**config.mk**
```make
export PLATFORM = asap7
export DESIGN_NAME = i2s_transmitter
export DESIGN_NICKNAME = d
export VERILOG_FILES = /design/src/rtl/i2s_pkg.sv /design/src/rtl/i2s_clock_gen.sv /design/src/rtl/i2s_transmitter.sv
export SDC_FILE = /design/constraint.sdc
export NUM_CORES = 1
export LEC_CHECK = 0
export BUFFER_PORTS_ARGS = -buffer_cell BUFx2_ASAP7_75t_R
export CORE_ASPECT_RATIO = 1.1
export CORE_MARGIN = 0.5
export CORE_UTILIZATION = 57
export CORNER = BC
export DETAILED_ROUTE_END_ITERATION = 8
export PLACE_DENSITY = 0.83
export SLEW_MARGIN = 20
export SYNTH_ARGS = -nofsm -noshare
export SYNTH_HDL_FRONTEND = slang
export SYNTH_SLANG_ARGS = --single-unit
```
**constraint.sdc**
```tcl
# times in ps, capacitances in fF
create_clock -name clk -period 405 [get_ports clk]
set_input_delay 60.75 -clock clk [delete_from_list [all_inputs] [get_ports clk]]
set_output_delay 60.75 -clock clk [all_outputs]
set_load 1 [all_outputs]
```
**src/rtl/i2s_pkg.sv**
```systemverilog
// Shared defaults and types for the I2S transmitter slice.
package i2s_pkg;

  localparam int SAMPLE_WIDTH = 24;
  localparam int SLOT_BITS    = 32;
  localparam int BCK_HALF     = 2;
  localparam int BIT_CNT_W    = $clog2(2 * SLOT_BITS);

  typedef logic [BIT_CNT_W-1:0] bit_cnt_t;

  typedef struct packed {
    logic [SAMPLE_WIDTH-1:0] left;
    logic [SAMPLE_WIDTH-1:0] right;
  } i2s_frame_t;

  // Slot positions 1..width carry sample bits; position 0 is the one-bck delay.
  function automatic logic slot_is_data(input int b, input int width);
    return (b >= 1) && (b <= width);
  endfunction

endpackage

```
**src/rtl/i2s_clock_gen.sv**
```systemverilog
// Bit-clock divider and frame counter: produces bck, lrck and the fall tick that paces the serializer.
module i2s_clock_gen
  import i2s_pkg::*;
#(
  parameter int SLOT_BITS = i2s_pkg::SLOT_BITS,
  parameter int BCK_HALF  = i2s_pkg::BCK_HALF,
  parameter int CNT_W     = $clog2(2 * SLOT_BITS)
) (
  input  logic             clk,
  input  logic             reset,
  output logic             bck,
  output logic             lrck,
  output logic             fall_tick,
  output logic             frame_start,
  output logic [CNT_W-1:0] bit_cnt_next
);

  localparam int DIV_W = (BCK_HALF > 1) ? $clog2(BCK_HALF) : 1;
  localparam logic [DIV_W-1:0] DIV_LAST = DIV_W'(BCK_HALF - 1);
  localparam logic [CNT_W-1:0] CNT_LAST = CNT_W'(2 * SLOT_BITS - 1);
  localparam logic [CNT_W-1:0] SLOT_C   = CNT_W'(SLOT_BITS);

  logic [DIV_W-1:0] div_reg;
  logic             bck_reg;
  logic             lrck_reg;
  logic [CNT_W-1:0] bit_cnt_reg;
  logic             div_wrap;

  assign div_wrap     = (div_reg == DIV_LAST);
  assign fall_tick    = div_wrap && bck_reg;
  assign frame_start  = fall_tick && (bit_cnt_reg == CNT_LAST);
  assign bit_cnt_next = (bit_cnt_reg == CNT_LAST) ? '0 : bit_cnt_reg + 1'b1;

  // Counter starts on the last bit so the first fall tick opens a fresh frame.
  always_ff @(posedge clk or posedge reset) begin
    if (reset) begin
      div_reg     <= '0;
      bck_reg     <= 1'b0;
      lrck_reg    <= 1'b1;
      bit_cnt_reg <= CNT_LAST;
    end else begin
      div_reg <= div_wrap ? '0 : div_reg + 1'b1;
      if (div_wrap) begin
        bck_reg <= ~bck_reg;
      end
      if (fall_tick) begin
        bit_cnt_reg <= bit_cnt_next;
        lrck_reg    <= (bit_cnt_next >= SLOT_C);
      end
    end
  end

  assign bck  = bck_reg;
  assign lrck = lrck_reg;

endmodule

```
**src/rtl/i2s_transmitter.sv**
```systemverilog
// I2S master transmitter: valid/ready sample intake, one-deep holding register, MSB-first serializer.
module i2s_transmitter
  import i2s_pkg::*;
#(
  parameter int SAMPLE_WIDTH = i2s_pkg::SAMPLE_WIDTH,
  parameter int SLOT_BITS    = i2s_pkg::SLOT_BITS,
  parameter int BCK_HALF     = i2s_pkg::BCK_HALF
) (
  input  logic                      clk,
  input  logic                      reset,
  input  logic                      sample_valid,
  output logic                      sample_ready,
  input  logic [2*SAMPLE_WIDTH-1:0] sample_data,
  output logic                      bck,
  output logic                      lrck,
  output logic                      sdata,
  output logic                      underrun
);

  localparam int CNT_W = $clog2(2 * SLOT_BITS);
  localparam logic [CNT_W-1:0] SLOT_C = CNT_W'(SLOT_BITS);

  logic             fall_tick;
  logic             frame_start;
  logic [CNT_W-1:0] bit_cnt_next;

  i2s_clock_gen #(
    .SLOT_BITS (SLOT_BITS),
    .BCK_HALF  (BCK_HALF),
    .CNT_W     (CNT_W)
  ) u_clock_gen (
    .clk          (clk),
    .reset        (reset),
    .bck          (bck),
    .lrck         (lrck),
    .fall_tick    (fall_tick),
    .frame_start  (frame_start),
    .bit_cnt_next (bit_cnt_next)
  );

  logic [2*SAMPLE_WIDTH-1:0] holding_reg, holding_next;
  logic                      holding_full_reg, holding_full_next;
  logic                      sample_ready_reg, sample_ready_next;
  logic [SAMPLE_WIDTH-1:0]   shift_l_reg, shift_l_next;
  logic [SAMPLE_WIDTH-1:0]   shift_r_reg, shift_r_next;
  logic                      sdata_reg, sdata_next;
  logic                      underrun_reg, underrun_next;

  logic             accept;
  logic             in_right;
  logic [CNT_W-1:0] slot_pos;

  assign accept   = sample_valid && sample_ready_reg;
  assign in_right = (bit_cnt_next >= SLOT_C);
  assign slot_pos = in_right ? (bit_cnt_next - SLOT_C) : bit_cnt_next;

  always_comb begin
    holding_next      = holding_reg;
    holding_full_next = holding_full_reg;
    shift_l_next      = shift_l_reg;
    shift_r_next      = shift_r_reg;
    sdata_next        = sdata_reg;
    underrun_next     = 1'b0;

    // Accept only happens while holding is empty, so it never collides with the frame-start unload.
    if (accept) begin
      holding_next      = sample_data;
      holding_full_next = 1'b1;
    end

    if (fall_tick) begin
      sdata_next = 1'b0;
      if (frame_start) begin
        underrun_next = ~holding_full_reg;
        if (holding_full_reg) begin
          shift_l_next      = holding_reg[2*SAMPLE_WIDTH-1 -: SAMPLE_WIDTH];
          shift_r_next      = holding_reg[SAMPLE_WIDTH-1:0];
          holding_full_next = 1'b0;
        end else begin
          shift_l_next = '0;
          shift_r_next = '0;
        end
      end else if (slot_is_data(int'(slot_pos), SAMPLE_WIDTH)) begin
        if (in_right) begin
          sdata_next   = shift_r_reg[SAMPLE_WIDTH-1];
          shift_r_next = shift_r_reg << 1;
        end else begin
          sdata_next   = shift_l_reg[SAMPLE_WIDTH-1];
          shift_l_next = shift_l_reg << 1;
        end
      end
    end

    sample_ready_next = ~holding_full_next;
  end

  always_ff @(posedge clk or posedge reset) begin
    if (reset) begin
      holding_reg      <= '0;
      holding_full_reg <= 1'b0;
      sample_ready_reg <= 1'b1;
      shift_l_reg      <= '0;
      shift_r_reg      <= '0;
      sdata_reg        <= 1'b0;
      underrun_reg     <= 1'b0;
    end else begin
      holding_reg      <= holding_next;
      holding_full_reg <= holding_full_next;
      sample_ready_reg <= sample_ready_next;
      shift_l_reg      <= shift_l_next;
      shift_r_reg      <= shift_r_next;
      sdata_reg        <= sdata_next;
      underrun_reg     <= underrun_next;
    end
  end

  assign sample_ready = sample_ready_reg;
  assign sdata        = sdata_reg;
  assign underrun     = underrun_reg;

endmodule
```
==> results of run 1 <==
[worst register-to-register path: stages, from the launching register on]
cell and delay (ps):
DFFASRHQNx1 59, OR5x1 39, BUFx6f 26, OAI21x1 67
NAND2x1 79, AO32x1 45
[power by group through the flow]
stage                     registers (W)  logic [W]  clock network, W
final                          0.000273  0.0000293          0.000228
after global routing           0.000273  0.0000314          0.000241
after CTS                      0.000273  0.0000288          0.000230
after detailed placement       0.000283  0.0000288                 0
after global placement         0.000283  0.0000286                 0
after floorplan                0.000285  0.0000156                 0
[Yosys cell counts, drive strengths merged]
cell type,n
BUF,42
AND2,3
XNOR2,3
AO21,27
OR4,47
OR3,3
DFFASRHQN,108
AND4,1
NAND2,49
NOR2,4
AOI21,26
OA21,71
TIEHI,1
OAI21,26
XOR2,4
OR5,1
OA211,23
AO32,2
INV,33
[per-layer routing]
layer / routed length [um] / vias up
M1: - / 1823
M2: 447 / 2743
M3: 682 / 288
M4: 97 / 53
M5: 37 / 0
M6: 0 / 0
M7: 0 / -
[final cells by class]
class / count / share of cell area (%)
inverter: 33 / 1.68
tap: 88 / 2.96
timing repair buffer: 63 / 5.64
clock inverter: 6 / 0.977
multi-input combinational: 290 / 34.7
tie: 108 / 5.46
sequential: 108 / 47.3
clock buffer: 10 / 1.33
[kinds of logic after synthesis]
| logic type | share of synthesized area, % |
|---|---|
| other | 0.0575 |
| AO/OA/AOI/OAI | 24.4 |
| buffers and inverters | 6.78 |
| AND/OR/NAND/NOR | 13.5 |
| flip-flops | 53.8 |
| XOR/XNOR | 1.48 |
[final timing paths]
check,from,slack (ps),end,cells after the start
max,u_clock_gen.bit_cnt_reg[3]$_DFFE_PP1P_,86,shift_l_reg[0]$_DFFE_PP0P_,5
min,sample_data[31],21,holding_reg[31]$_DFFE_PP0P_,2
max reg2reg,u_clock_gen.bit_cnt_reg[3]$_DFFE_PP1P_,86,shift_l_reg[0]$_DFFE_PP0P_,5
min reg2reg,shift_r_reg[3]$_DFFE_PP0P_,39,shift_r_reg[3]$_DFFE_PP0P_,1
max in group asynchronous,reset,274,holding_reg[43]$_DFFE_PP0P_,3
min in group asynchronous,reset,46,shift_r_reg[14]$_DFFE_PP0P_,2
[per-stage QoR]
stage               power [W]  std cells
floorplan            0.000300        581
CTS                  0.000532        706
finish               0.000531        706
detailed placement   0.000311        690
global route         0.000546        706
global placement     0.000311        690
==> impl_metrics.py, run 1 <==
metrics = {
    "sta": {
        "worstMarginPinSlew_ps": 230,
        "period_share_pct": 78.7,
        "setup_viol": 0,
        "slew_violations": 0,
        "hold_violations": 0,
        "rsz0062_at_grt": "false",
        "fmax_mhz": 3140,
        "hold_slack_ps": 20.9,
        "fin_ws_ps": 86.2,
        "clock-skew-final_ps": 4.34,
        "relSlewSlack_pct": 28.2,
        "finalCriticalPeriod_ps": 319,
        "tns_ps": 0,
    },
    "cells_and_area": {
        "fill_cells": 640,
        "multi_input_area_um2": 30.0,
        "fin_util_pct": 66.5,
        "largest_register_ff_count": 48,
        "area_delta_synth_final_pct": 13.8,
        "final_cell_mix": "108 x DFFASRHQNx1, 108 x TIEHIx1, 71 x OA21x2, 55 x BUFx2, 48 x NAND2x1",
        "regArea_um2": 40.9,
        "layout-drive-gt1-share_pct": 30.3,
        "stdcell_area_um2": 86.6,
        "diodes": 0,
        "fin_nets": 664,
    },
    "floorplan": {
        "die_area_um2": 158,
        "initial_core_util_pct": 58.4,
        "pin_count": 56,
        "core_um2": 130,
        "rows": 44,
        "die_x_um": 12.0,
        "die_h_um": 13.1,
    },
    "outcome": {
        "status": "finished, final reports clean",
    },
    "synth": {
        "ys_ff_latch": 108,
        "synth-seq-area-share_pct": 53.8,
        "yosys.cell_types.count": 25,
        "avgSynthCellArea_um2": 0.161,
        "yosys.area.top_type": "DFFASRHQNx1",
        "synth_top_area_share_pct": 53.8,
        "yosysWarnings": 1,
        "synth_cells": 474,
        "ys_top_cells_by_area": "DFFASRHQNx1 54%, OA21x2 9.5%, OR4x1 6.3%",
        "synth_area_um2": 76.1,
    },
    "critical_path": {
        "crit_slowest_cell": "NAND2x1",
        "worst_setup_path_end_kind": "register",
        "path_max_fanout": 51,
        "critPathMaxStageDelay_ps": 72,
        "required_ps": 452,
        "worstPathCellList": "OR5x1 > BUFx6f > OAI21x1 > NAND2x1 > AO32x1",
        "critPathBufInv": 1,
        "worstSetupPathType": "reg -> reg",
        "start_kind": "register",
        "worstPathArrival_ps": 366,
        "cp_top_family": "simple AND/OR/NAND/NOR gates",
    },
    "global_routing": {
        "use_m2_pct": 23.1,
        "grt_max_degree": 62,
        "m3_usage_pct": 20.9,
        "grt_pass1_wl_um": 2140,
        "overflow": 0,
        "grt_util_all_layers_pct": 10.1,
        "grt_pass1_vias": 4742,
        "busiest_layer": "M2",
        "use_m4_pct": 2.19,
    },
    "detailed_routing": {
        "wl_per_cell_um": 1.79,
        "drc": 0,
        "drt_iter0_markers": 162,
        "antenna_left": 0,
        "routed_wl_um": 1260,
        "via_count": 4907,
        "via_per_inst": 6.95,
        "dr.pass1.iters": 3,
    },
    "power": {
        "p_sw_w": 0.000165,
        "power.share.switching_pct": 31.1,
        "peakVddDrop_mv": 3.35,
        "seq_power_share_pct": 51.5,
        "p_int_w": 0.000366,
        "pwr-share-comb_pct": 5.5,
        "clkPwrFrac_pct": 43.0,
        "power.density_nw_per_um2": 6130,
        "cellLeakagePower_nw": 46.0,
    },
    "cts": {
        "cts_root_buf": "BUFx4",
        "cts_resized": 0,
        "clock_latency_ps": 51,
        "cts.sinks": 108,
        "hold_buffers": 0,
        "cts_buffer_depth": 2,
        "htreeDepth": 3,
        "tritoncts": "done",
        "cts_setup_buffers": 0,
        "cts_buffers": 9,
        "clk_pin_slew_ps": 24,
    },
    "hold_path": {
        "hp-class": "in -> reg",
    },
    "placed_design": {
        "portBuffers": 55,
        "dp_hpwl_um": 839,
        "dpl_cell_area_um2": 84.6,
        "place.gp.congestion": 0.536,
        "pre_cts_ws_ps": 94.9,
    },
    "job": {
        "maxCapViolations": 0,
    },
}
No activity file was read; power rests on OpenSTA's default activity.
==> run 2, diff against run 1 <==
Settings changed: ABC_AREA set to 1, PLACE_DENSITY 0.83 to 0.82.
Clock period 405 ps to 315 ps, I/O delays scaled along.
==> run 2 against run 1 <==
Compared with the run above:
- synthesized cell count up 42%
- utilization down 0.81 points
- via count up 19%
- area after synthesis up 19%
- hold slack worse by 12 ps
- cell count up 30%
- critical path depth up 2
- register-to-register slack worse by 9 ps
- sequential share of layout area down 7.0 points
- routed wire length up 19%
- final area up 17%
- first-iteration DRC count down 23%
==> impl_metrics.py, run 2 <==
metrics = {
    "outcome": {
        "status": "finished, final reports clean",
    },
    "critical_path": {
        "path_max_fanout": 23,
        "reg2reg_setup_slack_ps": 77,
        "worst_setup_path_end_kind": "register",
        "start_kind": "register",
        "reg2reg_from": "u_clock_gen.bck$_DFFE_PP0P_",
        "required_ps": 350,
        "rr_worst_depth": 7,
        "worstSetupPathType": "reg -> reg",
        "worstPathArrival_ps": 273,
        "reg2reg_to": "shift_r_reg[15]$_DFFE_PP0P_",
    },
    "cells_and_area": {
        "area_delta_synth_final_pct": 12.2,
        "fin_cells": 918,
        "fin_util_pct": 65.7,
        "final_cell_mix": "108 x DFFASRHQNx1, 108 x TIEHIx1, 103 x INVx1, 94 x OAI21x1, 77 x NOR2x1",
        "layout-drive-gt1-share_pct": 18.5,
        "largest_register_ff_count": 48,
        "fill_cells": 802,
        "stdcell_area_um2": 102,
        "diodes": 0,
        "fin_nets": 868,
    },
    "cts": {
        "clock_latency_ps": 50,
        "cts_resized": 0,
        "clk_pin_slew_ps": 23,
        "cts_root_buf": "BUFx4",
        "cts_buffer_depth": 2,
        "htreeDepth": 3,
        "hold_buffers": 0,
        "cts_buffers": 9,
        "tritoncts": "done",
        "cts.sinks": 108,
        "cts_setup_buffers": 0,
    },
    "synth": {
        "synth_cells": 675,
        "ys_top_cells_by_area": "DFFASRHQNx1 45%, OAI21x1 12%, NOR2x1 7.4%",
        "yosys.cell_types.count": 24,
        "ys_top_cells_by_count": "108 x DFFASRHQNx1, 105 x INVx1, 94 x OAI21x1",
        "avgSynthCellArea_um2": 0.134,
        "yosys.area.top_type": "DFFASRHQNx1",
        "async_reset_ff_share_pct": 100,
        "synth-seq-area-share_pct": 45.2,
        "ys.flop_type": "DFFASRHQNx1",
        "yosysWarnings": 1,
        "synth_area_um2": 90.6,
        "ys_ff_latch": 108,
        "yosysMostFrequentCell": "DFFASRHQNx1",
        "synth_top_area_share_pct": 45.2,
    },
    "placed_design": {
        "portBuffers": 55,
        "dp_hpwl_um": 1040,
        "dpl.cell_count": 902,
        "place.gp.congestion": 0.539,
        "dpl_cell_area_um2": 99.5,
    },
    "sta": {
        "hold_slack_ps": 8.43,
        "fmax_mhz": 4200,
        "period_share_pct": 75.5,
        "clock-skew-final_ps": 3.47,
        "tns_ps": 0,
        "setup_viol": 0,
        "worstMarginPinSlew_ps": 112,
        "relSlewSlack_pct": 65.0,
        "slew_violations": 0,
        "hold_violations": 0,
        "finalCriticalPeriod_ps": 238,
        "rsz0062_at_grt": "false",
    },
    "power": {
        "cellLeakagePower_nw": 48.3,
        "peakVddDrop_mv": 3.25,
        "power.density_nw_per_um2": 10200,
    },
    "global_routing": {
        "overflow": 0,
        "grt_pass1_wl_um": 2600,
        "grt_max_degree": 69,
        "grt_pass1_vias": 5935,
        "grt_util_all_layers_pct": 10.9,
    },
    "detailed_routing": {
        "wl_per_cell_um": 1.64,
        "routed_wl_um": 1510,
        "dr.pass1.iters": 4,
        "antenna_left": 0,
        "drt_iter0_markers": 125,
        "via_per_inst": 6.38,
        "via_count": 5853,
        "drc": 0,
    },
    "floorplan": {
        "rows": 48,
        "die_h_um": 14.2,
        "initial_core_util_pct": 58.5,
        "die_area_um2": 185,
        "die_x_um": 13.0,
        "pin_count": 56,
        "core_um2": 155,
    },
    "job": {
        "maxCapViolations": 0,
    },
    "hold_path": {
        "worstHoldEndpoint": "holding_reg[24]$_DFFE_PP0P_",
        "hold_start": "sample_data[24]",
        "hold_depth": 2,
        "hp-class": "in -> reg",
    },
}
## run 2: cell types whose count changed in the layout (fill, tap and decap cells not counted), moves of 4 or more
cell,delta
NOR2x1,+74
INVx1,+71
OAI21x1,+68
AND3x1,+47
OR4x1,-46
OA21x2,-26
NAND2x1,+25
AO21x1,+23
OA211x2,-23
AOI21x1,-21
BUFx3,+8
NOR2x2,+4
## run 2: where the power goes
part | internal [W] | leakage, nW | switching (W)
clock network | 0.000165 | 1.77 | 0.000168
logic | 0.0000909 | 35.1 | 0.000146
registers | 0.000446 | 11.5 | 0.0000226
## run 2: logic make-up after synthesis
logic type	count (synthesis)	synth area share, %
AND/OR/NAND/NOR	209	20.8
buffers and inverters	155	9.95
XOR/XNOR	6	1.06
AO/OA/AOI/OAI	196	23.0
other	1	0.0483
flip-flops	108	45.2
## run 2: stage by stage
| stage | worst slack (ps) | power (W) |
|---|---|---|
| after detailed placement | 80.5 | 0.000717 |
| after global placement | 86.2 | 0.000713 |
| after global routing | 61.5 | 0.00107 |
| final | 77.1 | 0.00104 |
| after CTS | 76.8 | 0.00104 |
| after floorplan | 120 | 0.000683 |
## run 2: final cells by class
cell class	count	area, um^2	share of cell area (%)
Clock buffer	15	2.00	1.97
Clock inverter	1	0.102	0.100
Inverter	108	4.81	4.74
Multi-Input combinational cell	411	40.6	40.0
Sequential cell	108	40.9	40.3
Tap cell	96	2.80	2.76
Tie cell	108	4.72	4.65
Timing Repair Buffer	71	5.58	5.50
## run 2: routing by layer
| metal | global-route usage [%] | up-vias | wire [um] |
|---|---|---|---|
| M4 | 1.87 | 41 | 102 |
| M6 | 0 | 0 | 0 |
| M5 | 3.06 | 0 | 41 |
| M3 | 24.4 | 282 | 812 |
| M2 | 23.5 | 3233 | 549 |
| M7 | 0 | - | 0 |
| M1 | - | 2297 | - |
## run 2: how the worst max path moves through the flow
stage               slack, ps                        start  cells after the start                     endpoint
finish                     77  u_clock_gen.bck$_DFFE_PP0P_                      7  shift_r_reg[15]$_DFFE_PP0P_
detailed placement         81  u_clock_gen.bck$_DFFE_PP0P_                      7  shift_r_reg[19]$_DFFE_PP0P_
floorplan                 120  u_clock_gen.bck$_DFFE_PP0P_                      9  shift_l_reg[10]$_DFFE_PP0P_
global route               62  u_clock_gen.bck$_DFFE_PP0P_                      7   shift_r_reg[4]$_DFFE_PP0P_
CTS                        77  u_clock_gen.bck$_DFFE_PP0P_                      7  shift_r_reg[15]$_DFFE_PP0P_
global placement           86  u_clock_gen.bck$_DFFE_PP0P_                      7  shift_r_reg[16]$_DFFE_PP0P_
## run 2: critical path, stage by stage, from the launching register on
cell         delay [ps]
DFFASRHQNx1          56
NOR2x2               27
INVx3                23
NOR2x1               20
AOI21x1              15
NOR2x2               13
INVx2                40
OAI21x1              21
